`config.mk`:
```
export PLATFORM = asap7
export DESIGN_NAME = mem_byte_feeder_flat
export DESIGN_NICKNAME = d
export VERILOG_FILES = /design/src/rtl/mem_byte_feeder_if.sv /design/src/rtl/mem_byte_feeder.sv /design/src/flat_wrapper.sv
export SDC_FILE = /design/constraint.sdc
export NUM_CORES = 1
export LEC_CHECK = 0
export ABC_AREA = 1
export BUFFER_PORTS_ARGS = -buffer_cell BUFx2_ASAP7_75t_R
export CAP_MARGIN = 30
export CORE_MARGIN = 1
export CORE_UTILIZATION = 40
export CORNER = BC
export CTS_CLUSTER_DIAMETER = 15
export DETAILED_ROUTE_END_ITERATION = 16
export GPL_TIMING_DRIVEN = 1
export PLACE_DENSITY = 0.68
export SETUP_SLACK_MARGIN = 15.0
export SLEW_MARGIN = 5
export SYNTH_ARGS = -nofsm -noshare
export SYNTH_HDL_FRONTEND = slang
export SYNTH_SLANG_ARGS = --single-unit
```
`constraint.sdc`:
```
# times in ps, capacitances in fF
create_clock -name sys_clk -period 318 [get_ports sys_clk]
set_input_delay 47.7 -clock sys_clk [delete_from_list [all_inputs] [get_ports sys_clk]]
set_output_delay 47.7 -clock sys_clk [all_outputs]
set_load 1 [all_outputs]
```
`src/rtl/mem_byte_feeder_if.sv`:
```
// Handshake and host-side bus for the byte feeder: RAM write port,
// playback control, and the valid/ready byte stream to the serializer.
interface mem_byte_feeder_if #(
    parameter int ADDR_W = 4,
    parameter int DATA_W = 8
);
    logic              wr_en;
    logic [ADDR_W-1:0] wr_addr;
    logic [DATA_W-1:0] wr_data;
    logic              start;
    logic              stop;
    logic              loop;
    logic [ADDR_W-1:0] last_addr;
    logic [DATA_W-1:0] dout;
    logic              dout_valid;
    logic              dout_ready;
    logic              busy;
    logic              done;

    // Host / serializer side: loads the RAM, controls playback, consumes bytes.
    modport master (
        output wr_en, wr_addr, wr_data, start, stop, loop, last_addr, dout_ready,
        input  dout, dout_valid, busy, done
    );

    // Feeder side.
    modport slave (
        input  wr_en, wr_addr, wr_data, start, stop, loop, last_addr, dout_ready,
        output dout, dout_valid, busy, done
    );
endinterface

```
`src/rtl/mem_byte_feeder.sv`:
```
// Byte RAM with a playback engine. The host fills the RAM through the write
// port, then start plays addresses 0..last_addr in order over valid/ready,
// once or looping. Each accepted byte costs one FETCH cycle before the next
// byte is presented.
module mem_byte_feeder #(
    parameter int ADDR_W = 4,
    parameter int DATA_W = 8
) (
    input logic             sys_clk,
    input logic             sys_rst_n,
    mem_byte_feeder_if.slave bus
);
    localparam int DEPTH = 2 ** ADDR_W;

    typedef enum logic [1:0] {
        IDLE,
        FETCH,
        PRESENT
    } state_t;

    logic [DATA_W-1:0] mem [DEPTH];
    state_t            state;
    logic [ADDR_W-1:0] rd_ptr;
    logic [ADDR_W-1:0] last_q;
    logic              loop_q;
    logic [DATA_W-1:0] dout_q;
    logic              dout_valid_q;
    logic              busy_q;
    logic              done_q;

    assign bus.dout       = dout_q;
    assign bus.dout_valid = dout_valid_q;
    assign bus.busy       = busy_q;
    assign bus.done       = done_q;

    // RAM write port; no reset so contents survive a system reset.
    always_ff @(posedge sys_clk) begin
        if (bus.wr_en) begin
            mem[bus.wr_addr] <= bus.wr_data;
        end
    end

    // Playback FSM with registered outputs; the FETCH read sees pre-write data.
    always_ff @(posedge sys_clk or negedge sys_rst_n) begin
        if (!sys_rst_n) begin
            state        <= IDLE;
            rd_ptr       <= '0;
            last_q       <= '0;
            loop_q       <= 1'b0;
            dout_q       <= '0;
            dout_valid_q <= 1'b0;
            busy_q       <= 1'b0;
            done_q       <= 1'b0;
        end else begin
            done_q <= 1'b0;
            case (state)
                IDLE: begin
                    if (bus.start && !bus.stop) begin
                        loop_q <= bus.loop;
                        last_q <= bus.last_addr;
                        rd_ptr <= '0;
                        busy_q <= 1'b1;
                        state  <= FETCH;
                    end
                end
                FETCH: begin
                    if (bus.stop) begin
                        dout_valid_q <= 1'b0;
                        busy_q       <= 1'b0;
                        state        <= IDLE;
                    end else begin
                        dout_q       <= mem[rd_ptr];
                        dout_valid_q <= 1'b1;
                        state        <= PRESENT;
                    end
                end
                PRESENT: begin
                    if (bus.stop) begin
                        dout_valid_q <= 1'b0;
                        busy_q       <= 1'b0;
                        state        <= IDLE;
                    end else if (dout_valid_q && bus.dout_ready) begin
                        dout_valid_q <= 1'b0;
                        if (rd_ptr != last_q) begin
                            rd_ptr <= rd_ptr + 1'b1;
                            state  <= FETCH;
                        end else if (loop_q) begin
                            rd_ptr <= '0;
                            state  <= FETCH;
                        end else begin
                            busy_q <= 1'b0;
                            done_q <= 1'b1;
                            state  <= IDLE;
                        end
                    end
                end
                default: begin
                    dout_valid_q <= 1'b0;
                    busy_q       <= 1'b0;
                    state        <= IDLE;
                end
            endcase
        end
    end
endmodule
```
`src/flat_wrapper.sv`:
```
// flat-port wrapper written by rule: the top's interface ports become plain ports
module mem_byte_feeder_flat 
#(
    parameter int ADDR_W = 4,
    parameter int DATA_W = 8
)
  (sys_clk, sys_rst_n, bus_wr_en, bus_wr_addr, bus_wr_data, bus_start, bus_stop, bus_loop, bus_last_addr, bus_dout_ready, bus_dout, bus_dout_valid, bus_busy, bus_done);
  mem_byte_feeder_if #(.ADDR_W(ADDR_W), .DATA_W(DATA_W)) bus_i ();
  input logic sys_clk;
  input logic sys_rst_n;
  input wire logic [$bits(bus_i.wr_en)-1:0] bus_wr_en;
  input wire logic [$bits(bus_i.wr_addr)-1:0] bus_wr_addr;
  input wire logic [$bits(bus_i.wr_data)-1:0] bus_wr_data;
  input wire logic [$bits(bus_i.start)-1:0] bus_start;
  input wire logic [$bits(bus_i.stop)-1:0] bus_stop;
  input wire logic [$bits(bus_i.loop)-1:0] bus_loop;
  input wire logic [$bits(bus_i.last_addr)-1:0] bus_last_addr;
  input wire logic [$bits(bus_i.dout_ready)-1:0] bus_dout_ready;
  output wire logic [$bits(bus_i.dout)-1:0] bus_dout;
  output wire logic [$bits(bus_i.dout_valid)-1:0] bus_dout_valid;
  output wire logic [$bits(bus_i.busy)-1:0] bus_busy;
  output wire logic [$bits(bus_i.done)-1:0] bus_done;
  assign bus_i.wr_en = bus_wr_en;
  assign bus_i.wr_addr = bus_wr_addr;
  assign bus_i.wr_data = bus_wr_data;
  assign bus_i.start = bus_start;
  assign bus_i.stop = bus_stop;
  assign bus_i.loop = bus_loop;
  assign bus_i.last_addr = bus_last_addr;
  assign bus_i.dout_ready = bus_dout_ready;
  assign bus_dout = bus_i.dout;
  assign bus_dout_valid = bus_i.dout_valid;
  assign bus_busy = bus_i.busy;
  assign bus_done = bus_i.done;
  mem_byte_feeder #(.ADDR_W(ADDR_W), .DATA_W(DATA_W)) u_core (.sys_clk(sys_clk), .sys_rst_n(sys_rst_n), .bus(bus_i));
endmodule
```
After elaboration in Yosys (flattened, before gate mapping)
Memory sizes are Yosys's and may differ from the RTL's. A register that Yosys moved wholly into a read port is not among the register bits.
Index checks and enable logic that the tools add are counted.
{"block": "word_totals", "ramBits": 128, "in_bits": 23, "elab_cells": 65, "output_inout_bits": 11, "ff_bits": 14, "memories": 1}
{"block": "op_classes", "add_sub_neg": 1, "n_mux": 31, "reduce_logical": 12, "eq_ne": 11, "bitwise": 2}
{"name": "u_core.mem", "words": 16, "width": 8, "rd": 1, "rd_ports_with_merged_regs": 1, "write_ports": 1, "line_no": "mem_byte_feeder.sv:21", "rtl": "logic [DATA_W-1:0] mem [DEPTH];"}
{"operator": "$mux 4", "count": 5}
{"operator": "$mux 1", "count": 17}
{"operator": "$mux 2", "count": 5}
{"operator": "$reduce_and 5->1", "count": 2}
{"operator": "$pmux 4 s2", "count": 1}
{"operator": "$reduce_and 2->1", "count": 4}
{"operator": "$ne 3x3->1 const B", "count": 2}
{"operator": "$pmux 1 s3", "count": 2}
{"operator": "$pmux 2 s3", "count": 1}
{"operator": "$add 4x1->4 const B", "count": 1}
{"operator": "$ne 2x1->1 const B", "count": 2}
{"operator": "$ne 2x2->1 const B", "count": 2}
{"operator": "$ne 4x4->1", "count": 1}
{"operator": "$ne 3x1->1 const B", "count": 1}
{"operator": "$ne 3x2->1 const B", "count": 1}
{"operator": "$eq 2x1->1 const B", "count": 1}
{"operator": "$eq 2x2->1 const B", "count": 1}
{"operator": "$logic_and 1x1->1", "count": 2}
{"operator": "$logic_not 1->1", "count": 2}
{"operator": "$logic_not 2->1", "count": 1}
{"operator": "$not 1->1", "count": 2}
{"operator": "$reduce_bool 2->1", "count": 1}

Logic depth before layout (Yosys ltp)
Gate-level depths: netlist of the first run.
{"block": "logic_depth", "word_depth": 5, "depth_mapped": 9, "ltp_nobuf": 7}

Worst setup path after synthesis of the first run
Ideal clock, no wire load.
{"block": "synth_path", "path_type": "input port to flip-flop", "start": "input bus_wr_addr[1]", "end": "memory u_core.mem[1][2]", "t_required_ps": 302.9, "slack_ps": 140.2, "setup_time_ps": 15.1, "path_stages": 6, "path_buffers": 1, "arrival_ps": 162.8, "path_cell_list": "INVx1 -> AND3x1 -> NAND2x1 -> BUFx2 -> NAND2x1 -> OA21x2"}
{"element": "from (decl)", "line_no": "flat_wrapper.sv:12", "rtl": "input wire logic [$bits(bus_i.wr_addr)-1:0] bus_wr_addr;"}
{"element": "to (decl)", "line_no": "mem_byte_feeder.sv:21"}
No word-level cell before the write port.

==> results of run 1 <==
==> worst register-to-register path: cells and delay by family, from the launching register on <==
| kind | cells | stage delay, ps |
|---|---|---|
| buf+inv | 2 | 88 |
| flops | 1 | 75 |
| compound gates | 5 | 70 |
==> area by class of cell <==
class / count / area [µm²] / area share [%]
clock buffers: 25 / 5.41 / 4.68
clock inverters: 6 / 0.758 / 0.655
inverters: 98 / 4.33 / 3.74
multi-input cells: 522 / 51.4 / 44.5
flip-flops and latches: 150 / 45.7 / 39.5
well taps: 118 / 3.44 / 2.97
tie cells: 22 / 0.962 / 0.832
repair buffers: 48 / 3.67 / 3.18
==> cells in the final DEF (no fill, tap or decap), types with 2 or more instances in the layout <==
cell	n
TIEHIx1	22
DFFHQNx1	128
XOR2x2	3
NAND2x2	2
BUFx12	2
AO21x1	123
INVx1	95
AND3x1	6
NAND2x1	107
BUFx24	3
OA21x2	80
BUFx2	42
INVx2	3
DFFASRHQNx1	22
NAND3x1	9
NOR2x2	3
AND2x2	2
NOR2x1	94
AOI22x1	16
BUFx10	16
AOI21x1	48
XOR2x1	3
INVx3	3
OAI21x1	24
BUFx3	7
==> sequential cells by signal (all words and copies together), names as in the netlist <==
signal / cells
u_core.mem: 128
u_core.bus.dout: 8
u_core.last_q: 4
u_core.rd_ptr: 4
u_core.state: 2
u_core.bus.busy: 1
u_core.bus.done: 1
u_core.bus.dout_valid: 1
u_core.loop_q: 1
==> what timing repair did <==
item	4_1_cts	5_1_grt
resized for setup	0	0
hold endpoints to repair	28	0
hold buffers	7	0
==> where the power goes <==
| group | leakage, nW | internal, mW | total [mW] | switching [mW] |
|---|---|---|---|---|
| combinational | 39.8 | 0.361 | 0.780 | 0.419 |
| clock | 5.63 | 0.492 | 0.790 | 0.298 |
| sequential | 21.6 | 0.974 | 1.08 | 0.103 |
==> routing by layer <==
layer,part of all wire [%],vias up,routed length (µm)
M7,0,-,0
M3,46,307,995
M1,-,2700,-
M4,8.7,30,186
M6,0,0,0
M2,44,3789,933
M5,1.1,0,24
==> how the worst max path moves through the flow <==
stage / startpoint / to / cells after the start
2_1_floorplan: bus_wr_addr[1] / u_core.mem[1][2]$_DFFE_PP_ / 6
3_3_place_gp: u_core.rd_ptr[1]$_DFFE_PN0P_ / u_core.bus.dout[7]$_DFFE_PN0P_ / 7
3_5_place_dp: u_core.rd_ptr[1]$_DFFE_PN0P_ / u_core.bus.dout[7]$_DFFE_PN0P_ / 7
4_1_cts: u_core.rd_ptr[1]$_DFFE_PN0P_ / u_core.bus.dout[3]$_DFFE_PN0P_ / 7
5_1_grt: u_core.rd_ptr[1]$_DFFE_PN0P_ / u_core.bus.dout[4]$_DFFE_PN0P_ / 7
6_report: u_core.rd_ptr[1]$_DFFE_PN0P_ / u_core.bus.dout[3]$_DFFE_PN0P_ / 7
==> cells by family (layout without fill, tap and decap cells) <==
kind of cell    count (synthesis)  in the layout  synth area share [%]
compound gates                291            291                  28.1
xor+xnor                        6              6                 0.955
buf+inv                       144            177                  7.82
flops                         150            150                  43.3
other cells                     1             22                0.0415
simple gates                  225            225                  19.7
==> metrics.json, run 1 <==
{
  "tritoncts_num_sinks": 150,
  "worst-slew-pin-transition_ps": 154,
  "setup_slack_ps": 71.3,
  "grt_overflow": 0,
  "dieArea_um2": 332,
  "r2r.worst_path.cells": 7,
  "route.vias.total": 6826,
  "report.final.slew_viol_count": 0,
  "fin_skew_ps": 5.28,
  "globalRoute.busiestLayer": "M2",
  "routed_wirelength_mm": 2.14,
  "num_rows": 59,
  "static-leakage-power_nw": 67.0,
  "yosys-top-cells-count": "128 x DFFHQNx1, 123 x AO21x1, 107 x NAND2x1",
  "critical_path_class": "flop to flop",
  "coreArea_um2": 258,
  "final_hold_viols": 0,
  "routed_via_density": 6.90,
  "htree_num_levels": 4,
  "cts_tree": "done",
  "cap_viol_max_count": 0,
  "max_slew_margin_pct": 51.8,
  "holdCritPathClass": "input port to async pin",
  "finish.net_count": 882,
  "globalRouteTotalUtil_pct": 8.11,
  "required_ps": 365,
  "io_buffers": 33,
  "detailedPlacementHpwl_mm": 1.46,
  "synth-warning-count": 1,
  "postPlaceCellArea_um2": 109,
  "run_status": "finished clean",
  "die_w_um": 18.2,
  "timing.final.setup_violations": 0,
  "m2_usage_pct": 20.4,
  "via_count_of_the_first_global_routing_pass": 6049,
  "remaining_drc_errors": 0,
  "finished_layout_cells": 989,
  "routedWlPerCell_um": 2.16,
  "timing.fmax_ghz": 4.05,
  "clkSlewWorstSetupHoldPaths_ps": 12,
  "synth_cells": 817,
  "layout-drive-gt1-share_pct": 19.9,
  "postCtsSetupRepairBufs": 0,
  "yosysMostFrequentCell": "DFFHQNx1",
  "final_sum_of_negative_setup_slack_ps": 0,
  "antenna_cells": 0,
  "critPathTopFamily": "buffers and inverters",
  "r2r_start": "u_core.rd_ptr[1]$_DFFE_PN0P_",
  "synth.largest_area_cell": "DFFHQNx1",
  "holdWs_ps": 6.13,
  "most_common_cell_on_crit_path": "AOI21x1",
  "drt_iter0_markers": 121,
  "path_cells": "INVx2 -> BUFx3 -> AO21x1 -> AO21x1 -> AOI21x1 -> AOI21x1 -> AOI21x1",
  "area_growth_pct": 9.77,
  "setup.worst_path.start_class": "flop",
  "yosys.area.top_type_share_pct": 35.4,
  "ioPinCount": 34,
  "p_per_area_mw_per_mm2": 22900,
  "yosysSeqAreaShare_pct": 43.3,
  "fin_total_pwr_mw": 2.65,
  "crit-reg2reg-capture": "u_core.bus.dout[3]$_DFFE_PN0P_",
  "register_bit_count_reported_by_yosys": 150,
  "critical_path.endpoint_type": "flop",
  "arrival_ps": 294,
  "synth_async_sr_flop_share_pct": 14.7,
  "rsz0062_at_grt": "no",
  "grt_first_pass_wirelength_mm": 3.30,
  "fp.dieH_um": 18.2,
  "grt_use_m3_pct": 15.6,
  "ff2ff_setup_slack_ps": 71,
  "cpPeakStageDelay_ps": 75,
  "crit_path_top_delay_cell": "DFFASRHQNx1",
  "worstPathBufferInverterCount": 2,
  "layout_min_cycle_time_ps": 247,
  "cts_buffers": 17,
  "grt_start_max_net_pins": 39,
  "detailedPlace.worstSlack_ps": 77.1,
  "root_buffer": "BUFx4",
  "routed_antenna_nets": 0,
  "drt_pre_antenna_iters": 3,
  "clock_path_buffers": 2,
  "crit_path_max_fanout": 19,
  "synthesis.area_um2": 105,
  "groute.layer.m4.usage_pct": 2.12,
  "nFillCells": 1311,
  "finalCoreUtilization_pct": 44.8,
  "place.gp.congestion": 0.574,
  "irDropWorstVdd_uv": 9140,
  "yosys.cell_types.count": 25,
  "synth_area_per_cell_um2": 0.129,
  "insertion_delay_ps": 64,
  "final_min_period_over_clock_period_pct": 77.6,
  "ys_dominant_reg_cell": "DFFHQNx1",
  "place.detailed.instances": 951,
  "start_util_pct": 40.8,
  "post-route-cell-area_um2": 116,
  "post_synth_main_area_contributors": "DFFHQNx1 35%, AO21x1 10%, NAND2x1 8.9%, DFFASRHQNx1 7.9%, NOR2x1 7.8%"
}
Note: power is estimated with default switching activity, not from simulation.
==> inputs of run 2 (changes only) <==
--- a/config.mk
+++ b/config.mk
@@ -14,7 +14,7 @@
 export CTS_CLUSTER_DIAMETER = 15
 export DETAILED_ROUTE_END_ITERATION = 16
 export GPL_TIMING_DRIVEN = 1
-export PLACE_DENSITY = 0.68
+export PLACE_DENSITY = 0.7
 export SETUP_SLACK_MARGIN = 15.0
 export SLEW_MARGIN = 5
 export SYNTH_ARGS = -nofsm -noshare
==> constraint.sdc (replaced) <==
# times in ps, capacitances in fF
create_clock -name sys_clk -period 210 [get_ports sys_clk]
set_input_delay 31.5 -clock sys_clk [delete_from_list [all_inputs] [get_ports sys_clk]]
set_output_delay 31.5 -clock sys_clk [all_outputs]
set_load 1 [all_outputs]
==> metrics.json, run 2 (synthesized netlist as in run 1, its figures left out) <==
{
  "cts_buffers": {"value": 17, "change": "unchanged"},
  "worstPathBufferInverterCount": {"value": 1, "change": "was 2"},
  "power.internal": {"value": 2.62, "unit": "mW", "change": "was 1.83 mW"},
  "htree_num_levels": {"value": 4, "change": "unchanged"},
  "cpPeakStageDelay": {"value": 51, "unit": "ps", "change": "was 75 ps"},
  "globalRoute.busiestLayer": {"value": "M2", "change": "unchanged"},
  "start_util": {"value": 40.8, "unit": "%", "change": "unchanged"},
  "clkSlewWorstSetupHoldPaths": {"value": 16, "unit": "ps", "change": "was 12 ps"},
  "m2_usage": {"value": 19.3, "unit": "%", "change": "was 20.4%"},
  "die_w": {"value": 18.2, "unit": "µm", "change": "unchanged"},
  "crit_path_top_delay_cell": {"value": "DFFASRHQNx1", "change": "unchanged"},
  "critPathTopFamily": {"value": "flip-flops", "change": "was buffers and inverters"},
  "run_status": {"value": "finished clean", "change": "unchanged"},
  "final_min_period_over_clock_period": {"value": 90.4, "unit": "%", "change": "was 77.6%"},
  "detailedPlacementHpwl": {"value": 1.51, "unit": "mm", "change": "was 1.46 mm"},
  "endpoint_of_the_worst_hold_timing_path": "u_core.mem[8][6]$_DFFE_PP_",
  "grt_use_m3": {"value": 16.5, "unit": "%", "change": "was 15.6%"},
  "irDropWorstVdd": {"value": 11500, "unit": "µV", "change": "was 9140 µV"},
  "most_common_cell_on_crit_path": {"value": "NAND2x1", "change": "was AOI21x1"},
  "power_frac_seq": {"value": 40.1, "unit": "%", "change": "was 40.7%"},
  "num_rows": {"value": 59, "change": "unchanged"},
  "finish.net_count": {"value": 936, "change": "was 882"},
  "timing.final.setup_violations": {"value": 0, "change": "unchanged"},
  "ff2ff_setup_slack": {"value": 20, "unit": "ps", "change": "was 71 ps"},
  "crit_path_max_fanout": {"value": 5, "change": "was 19"},
  "min_delay_path_depth": 3,
  "layout_min_cycle_time": {"value": 190, "unit": "ps", "change": "was 247 ps"},
  "place.gp.congestion": {"value": 0.568, "change": "was 0.574"},
  "registers.top_by_ff_count": {"value": "u_core.mem", "change": "unchanged"},
  "cts_tree": {"value": "done", "change": "unchanged"},
  "insertion_delay": {"value": 65, "unit": "ps", "change": "was 64 ps"},
  "sw_frac_of_total": {"value": 35.1, "unit": "%", "change": "was 31.0%"},
  "final_sum_of_negative_setup_slack": {"value": 0, "unit": "ps", "change": "unchanged"},
  "r2r_start": {"value": "u_core.rd_ptr[0]$_DFFE_PN0P_", "change": "was u_core.rd_ptr[1]$_DFFE_PN0P_"},
  "routedWlPerCell": {"value": 2.09, "unit": "µm", "change": "was 2.16 µm"},
  "timing.fmax": {"value": 5.27, "unit": "GHz", "change": "was 4.05 GHz"},
  "rsz0062_at_grt": {"value": "no", "change": "unchanged"},
  "dieArea": {"value": 332, "unit": "µm²", "change": "unchanged"},
  "final_cell_mix": {"value": "128 x DFFHQNx1, 123 x AO21x1, 106 x NAND2x1", "change": "was 128 x DFFHQNx1, 123 x AO21x1, 107 x NAND2x1"},
  "layout_commonest_cell": {"value": "DFFHQNx1", "change": "unchanged"},
  "worst-slew-pin-transition": {"value": 93.7, "unit": "ps", "change": "was 154 ps"},
  "route.vias.total": {"value": 7024, "change": "was 6,826"},
  "setup.worst_path.start_class": {"value": "flop", "change": "unchanged"},
  "postPlaceCellArea": {"value": 112, "unit": "µm²", "change": "was 109 µm²"},
  "power.switching": {"value": 1.42, "unit": "mW", "change": "was 0.819 mW"},
  "critical_path.endpoint_type": {"value": "flop", "change": "unchanged"},
  "remaining_drc_errors": {"value": 0, "change": "unchanged"},
  "fin_total_pwr": {"value": 4.04, "unit": "mW", "change": "was 2.65 mW"},
  "clock_path_buffers": {"value": 2, "change": "unchanged"},
  "final_hold_viols": {"value": 0, "change": "unchanged"},
  "p_per_area": {"value": 32900, "unit": "mW/mm²", "change": "was 22,900 mW/mm²"},
  "via_count_of_the_first_global_routing_pass": {"value": 6247, "change": "was 6,049"},
  "largest_register_ffs": {"value": 128, "change": "unchanged"},
  "crit-reg2reg-capture": {"value": "u_core.rd_ptr[1]$_DFFE_PN0P_", "change": "was u_core.bus.dout[3]$_DFFE_PN0P_"},
  "antenna_cells": {"value": 0, "change": "unchanged"},
  "arrival": {"value": 238, "unit": "ps", "change": "was 294 ps"},
  "critical_path_class": {"value": "flop to flop", "change": "unchanged"},
  "groute.layer.m4.usage": {"value": 2.55, "unit": "%", "change": "was 2.12%"},
  "drt_pre_antenna_iters": {"value": 4, "change": "was 3"},
  "holdWs": {"value": 3.38, "unit": "ps", "change": "was 6.13 ps"},
  "combinationalPowerShare": {"value": 31.9, "unit": "%", "change": "was 29.5%"},
  "static-leakage-power": {"value": 73.7, "unit": "nW", "change": "was 67.0 nW"},
  "routed_via_density": {"value": 6.73, "change": "was 6.90"},
  "layout-drive-gt1-share": {"value": 24.8, "unit": "%", "change": "was 19.9%"},
  "max_slew_margin": {"value": 70.7, "unit": "%", "change": "was 51.8%"},
  "area_growth": {"value": 16.5, "unit": "%", "change": "was 9.77%"},
  "report.final.slew_viol_count": {"value": 0, "change": "unchanged"},
  "finalCoreUtilization": {"value": 47.6, "unit": "%", "change": "was 44.8%"},
  "holdCritPathClass": {"value": "input port to flop", "change": "was input port to async pin"},
  "grt_first_pass_wirelength": {"value": 3.32, "unit": "mm", "change": "was 3.30 mm"},
  "power.clock.fraction": {"value": 28.0, "unit": "%", "change": "was 29.9%"},
  "globalRouteTotalUtil": {"value": 8.12, "unit": "%", "change": "was 8.11%"},
  "io_buffers": {"value": 33, "change": "unchanged"},
  "grt_overflow": {"value": 0, "change": "unchanged"},
  "routed_wirelength": {"value": 2.19, "unit": "mm", "change": "was 2.14 mm"},
  "root_buffer": {"value": "BUFx4", "change": "unchanged"},
  "cap_viol_max_count": {"value": 0, "change": "unchanged"},
  "fin_skew": {"value": 4.93, "unit": "ps", "change": "was 5.28 ps"},
  "tritoncts_num_sinks": {"value": 150, "change": "unchanged"},
  "path_cells": {"value": "BUFx10 -> XOR2x1 -> NOR2x2 -> NAND2x2 -> OAI21x1 -> AOI21x1 -> NAND2x1 -> NAND2x1", "change": "was INVx2 -> BUFx3 -> AO21x1 -> AO21x1 -> AOI21x1 -> AOI21x1 -> AOI21x1"},
  "required": {"value": 258, "unit": "ps", "change": "was 365 ps"},
  "fp.dieH": {"value": 18.2, "unit": "µm", "change": "unchanged"},
  "r2r.worst_path.cells": {"value": 8, "change": "was 7"},
  "ioPinCount": {"value": 34, "change": "unchanged"},
  "nFillCells": {"value": 1234, "change": "was 1,311"},
  "coreArea": {"value": 258, "unit": "µm²", "change": "unchanged"},
  "grt_start_max_net_pins": {"value": 33, "change": "was 39"},
  "holdCritStartpoint": "bus_wr_data[6]",
  "drt_iter0_markers": {"value": 131, "change": "was 121"},
  "routed_antenna_nets": {"value": 0, "change": "unchanged"},
  "post-route-cell-area": {"value": 123, "unit": "µm²", "change": "was 116 µm²"}
}
## run 2: cell count changes in the layout (fill, tap and decap cells not counted), moves of 2 or more
cell	previous run	this run
BUFx3	7	36
BUFx2	42	56
BUFx6f	1	7
CKINVDCx8	0	5
BUFx24	3	0
INVx3	3	0
BUFx12	2	0
CKINVDCx10	0	2
CKINVDCx6p67	0	2
## run 2: cell type report
class | instances | area [µm²] | share of cell area (%)
multi-input combinational | 522 | 51.5 | 41.9
sequential | 150 | 45.7 | 37.2
timing repair buffer | 102 | 8.82 | 7.18
clock inverter | 15 | 4.67 | 3.80
inverter | 98 | 4.37 | 3.56
tap | 118 | 3.44 | 2.80
clock buffer | 17 | 3.37 | 2.74
tie | 22 | 0.962 | 0.784
## run 2: layer usage
layer,vias to the layer above,share of wire (%),routed length [µm]
M1,2807,-,-
M2,3856,40,879
M3,340,49,1080
M4,21,9.4,205
M5,0,1.0,22
M6,0,0,0
M7,-,0,0
## run 2: worst max-delay path by stage
stage | cells past startpoint | startpoint | slack, ps | to
after CTS | 8 | u_core.rd_ptr[0]$_DFFE_PN0P_ | 17 | u_core.rd_ptr[1]$_DFFE_PN0P_
after floorplan | 9 | u_core.rd_ptr[1]$_DFFE_PN0P_ | 35 | u_core.bus.dout[1]$_DFFE_PN0P_
final | 8 | u_core.rd_ptr[0]$_DFFE_PN0P_ | 20 | u_core.rd_ptr[1]$_DFFE_PN0P_
after global placement | 7 | u_core.rd_ptr[1]$_DFFE_PN0P_ | 13 | u_core.bus.dout[4]$_DFFE_PN0P_
after global routing | 8 | u_core.rd_ptr[0]$_DFFE_PN0P_ | 15 | u_core.rd_ptr[1]$_DFFE_PN0P_
after detailed placement | 7 | u_core.rd_ptr[1]$_DFFE_PN0P_ | 9 | u_core.bus.dout[4]$_DFFE_PN0P_
## run 2: timing repair
action / 4_1_cts / 5_1_grt
pin swaps: 1 / 1
endpoints found under the setup margin: 12 / 12
gates resized for setup: 1 / 7
gates cloned: 0 / 1
hold endpoints to repair: 96 / 4
setup buffers: 3 / 7
hold buffers: 22 / 1
## run 2: power groups by stage
stage | logic, mW | clock network, mW | registers [mW]
after floorplan | 1.06 | 0 | 1.64
after global placement | 1.22 | 0 | 1.66
after CTS | 1.25 | 1.14 | 1.62
final | 1.29 | 1.13 | 1.62
after detailed placement | 1.22 | 0 | 1.66
after global routing | 1.35 | 1.18 | 1.63
## run 2: tightest hold or removal path, delay by kind of cell
| kind | cells | cell delay (ps) |
|---|---|---|
| AO/OA/AOI/OAI | 1 | 19 |
| buffers and inverters | 2 | 30 |
## run 2: through the flow
step                      setup WS (ps)  instances
after global placement             13.5        978
final                              20.3       1044
after detailed placement           9.24        978
after global routing               15.0       1044
after floorplan                    34.8        838
after CTS                          16.6       1035
==> inputs of run 3 (changes only) <==
--- a/config.mk
+++ b/config.mk
@@ -9,13 +9,14 @@
 export BUFFER_PORTS_ARGS = -buffer_cell BUFx2_ASAP7_75t_R
 export CAP_MARGIN = 30
 export CORE_MARGIN = 1
-export CORE_UTILIZATION = 40
+export CORE_UTILIZATION = 56
 export CORNER = BC
 export CTS_CLUSTER_DIAMETER = 15
 export DETAILED_ROUTE_END_ITERATION = 16
 export GPL_TIMING_DRIVEN = 1
-export PLACE_DENSITY = 0.7
+export PLACE_DENSITY = 0.86
 export SETUP_SLACK_MARGIN = 15.0
+export SKIP_CTS_REPAIR_TIMING = 1
 export SLEW_MARGIN = 5
 export SYNTH_ARGS = -nofsm -noshare
 export SYNTH_HDL_FRONTEND = slang
==> metrics.json, run 3 (synthesized netlist as in run 1, its figures left out) <==
{
  "run_status": {"value": "finished clean", "change": "unchanged"},
  "detailedPlacementHpwl": {"value": 1.42, "unit": "mm", "change": "was 1.51 mm"},
  "globalRouteTotalUtil": {"value": 10.4, "unit": "%", "change": "was 8.12%"},
  "grt_start_max_net_pins": {"value": 31, "change": "was 33"},
  "antenna_cells": {"value": 0, "change": "unchanged"},
  "tritoncts_num_sinks": {"value": 150, "change": "unchanged"},
  "final_cell_mix": {"value": "128 x DFFHQNx1, 123 x AO21x1, 106 x NAND2x1", "change": "unchanged"},
  "endpoint": {"value": "u_core.bus.dout[4]$_DFFE_PN0P_", "change": "was u_core.rd_ptr[1]$_DFFE_PN0P_"},
  "registers.top_by_ff_count": {"value": "u_core.mem", "change": "unchanged"},
  "ff2ff_setup_slack": {"value": 19, "unit": "ps", "change": "was 20 ps"},
  "coreArea": {"value": 184, "unit": "µm²", "change": "was 258 µm²"},
  "drt_pre_antenna_iters": {"value": 3, "change": "was 4"},
  "area_growth": {"value": 13.1, "unit": "%", "change": "was 16.5%"},
  "static-leakage-power": {"value": 72.0, "unit": "nW", "change": "was 73.7 nW"},
  "irDropWorstVdd": {"value": 9220, "unit": "µV", "change": "was 11,500 µV"},
  "via_count_of_the_first_global_routing_pass": {"value": 6372, "change": "was 6,247"},
  "r2r_start": {"value": "u_core.rd_ptr[1]$_DFFE_PN0P_", "change": "was u_core.rd_ptr[0]$_DFFE_PN0P_"},
  "layout-drive-gt1-share": {"value": 23.6, "unit": "%", "change": "was 24.8%"},
  "cts_tree": {"value": "done", "change": "unchanged"},
  "grt_first_pass_wirelength": {"value": 3.24, "unit": "mm", "change": "was 3.32 mm"},
  "rsz0062_at_grt": {"value": "no", "change": "unchanged"},
  "dieArea": {"value": 247, "unit": "µm²", "change": "was 332 µm²"},
  "largest_register_ffs": {"value": 128, "change": "unchanged"},
  "required": {"value": 257, "unit": "ps", "change": "was 258 ps"},
  "final_sum_of_negative_setup_slack": {"value": 0, "unit": "ps", "change": "unchanged"},
  "cap_viol_max_count": {"value": 0, "change": "unchanged"},
  "clkSlewWorstSetupHoldPaths": {"value": 13, "unit": "ps", "change": "was 16 ps"},
  "start_util": {"value": 57.1, "unit": "%", "change": "was 40.8%"},
  "final_hold_viols": {"value": 0, "change": "unchanged"},
  "grt_overflow": {"value": 0, "change": "unchanged"},
  "insertion_delay": {"value": 64, "unit": "ps", "change": "was 65 ps"},
  "htree_num_levels": {"value": 4, "change": "unchanged"},
  "routed_via_density": {"value": 6.98, "change": "was 6.73"},
  "setup.worst_path.start_class": {"value": "flop", "change": "unchanged"},
  "max_slew_margin": {"value": 64.6, "unit": "%", "change": "was 70.7%"},
  "worst-slew-pin-transition": {"value": 113, "unit": "ps", "change": "was 93.7 ps"},
  "routed_antenna_nets": {"value": 0, "change": "unchanged"},
  "io_buffers": {"value": 33, "change": "unchanged"},
  "layout_commonest_cell": {"value": "DFFHQNx1", "change": "unchanged"},
  "holdCritPathClass": {"value": "input port to async pin", "change": "was input port to flop"},
  "fp.dieH": {"value": 15.7, "unit": "µm", "change": "was 18.2 µm"},
  "cts_buffers": {"value": 17, "change": "unchanged"},
  "report.final.slew_viol_count": {"value": 0, "change": "unchanged"},
  "crit-reg2reg-capture": {"value": "u_core.bus.dout[4]$_DFFE_PN0P_", "change": "was u_core.rd_ptr[1]$_DFFE_PN0P_"},
  "timing.final.setup_violations": {"value": 0, "change": "unchanged"},
  "fin_skew": {"value": 4.35, "unit": "ps", "change": "was 4.93 ps"},
  "layout_min_cycle_time": {"value": 191, "unit": "ps", "change": "was 190 ps"},
  "root_buffer": {"value": "BUFx4", "change": "unchanged"},
  "place.gp.congestion": {"value": 0.579, "change": "was 0.568"},
  "r2r.worst_path.cells": {"value": 9, "change": "was 8"},
  "timing.fmax": {"value": 5.25, "unit": "GHz", "change": "was 5.27 GHz"},
  "num_rows": {"value": 50, "change": "was 59"},
  "clock_path_buffers": {"value": 2, "change": "unchanged"},
  "critical_path_class": {"value": "flop to flop", "change": "unchanged"},
  "routed_wirelength": {"value": 2.07, "unit": "mm", "change": "was 2.19 mm"},
  "critical_path.endpoint_type": {"value": "flop", "change": "unchanged"},
  "final_min_period_over_clock_period": {"value": 90.8, "unit": "%", "change": "was 90.4%"},
  "finish.net_count": {"value": 923, "change": "was 936"},
  "ioPinCount": {"value": 34, "change": "unchanged"},
  "p_per_area": {"value": 33900, "unit": "mW/mm²", "change": "was 32,900 mW/mm²"},
  "crit_path_max_fanout": {"value": 21, "change": "was 5"},
  "worst_setup_path_start": {"value": "u_core.rd_ptr[1]$_DFFE_PN0P_", "change": "was u_core.rd_ptr[0]$_DFFE_PN0P_"},
  "remaining_drc_errors": {"value": 0, "change": "unchanged"},
  "arrival": {"value": 238, "unit": "ps", "change": "about the same"},
  "routedWlPerCell": {"value": 2.05, "unit": "µm", "change": "was 2.09 µm"},
  "die_w": {"value": 15.7, "unit": "µm", "change": "was 18.2 µm"},
  "route.vias.total": {"value": 7059, "change": "was 7,024"},
  "fin_total_pwr": {"value": 4.04, "unit": "mW", "change": "about the same"},
  "drt_iter0_markers": {"value": 111, "change": "was 131"}
}
## run 3: how the worst min path moves through the flow
stage                                         endpoint  slack [ps]  depth (start not counted)
final                     u_core.last_q[0]$_DFFE_PN0P_           3                          3
after detailed placement   u_core.mem[13][6]$_DFFE_PP_          44                          2
after CTS                    u_core.bus.done$_DFF_PN0_         -21                          2
after global routing      u_core.last_q[3]$_DFFE_PN0P_           1                          3
after floorplan            u_core.bus.busy$_DFFE_PN0P_          15                          0
after global placement     u_core.mem[13][2]$_DFFE_PP_          44                          2
## run 3: final cells by class
cell class,instances,area [µm²]
Clock buffer,23,5.15
Sequential cell,150,45.7
Multi-Input combinational cell,522,51.5
Fill cell,909,65.3
Clock inverter,8,1.27
Tap cell,100,2.92
Timing Repair Buffer,89,7.39
Tie cell,22,0.962
Inverter,98,4.33
## run 3: power breakdown
part,internal (mW),switching [mW]
logic,0.566,0.660
registers,1.47,0.146
clock network,0.724,0.468
## run 3: per-stage QoR
stage / setup WS (ps) / util, % / std cells / hold slack, ps / cell area (µm²)
global placement: 12.6 / 59.9 / 953 / 43.8 / 110
CTS: 8.32 / 63.4 / 984 / -20.6 / 117
detailed placement: 11.4 / 59.9 / 953 / 44.2 / 110
finish: 19.4 / 64.6 / 1012 / 2.91 / 119
floorplan: 34.8 / - / 838 / 14.6 / 106
global route: 15.1 / 64.6 / 1012 / 1.42 / 119
## run 3: critical path, cell delays in order (launching register included)
cell,delay [ps]
DFFASRHQNx1,42
BUFx6f,18
BUFx3,14
NOR2x1,12
BUFx6f,22
AO21x1,18
NOR2x1,8
AOI21x1,11
AOI21x1,10
AOI21x1,11
## run 3: routing by layer
layer  wire length [µm]  GRT usage, %
M2                  759          24.0
M3                 1060          22.2
M4                  221          2.73
M5                   25          1.68
M6                    0             0
M7                    0             0
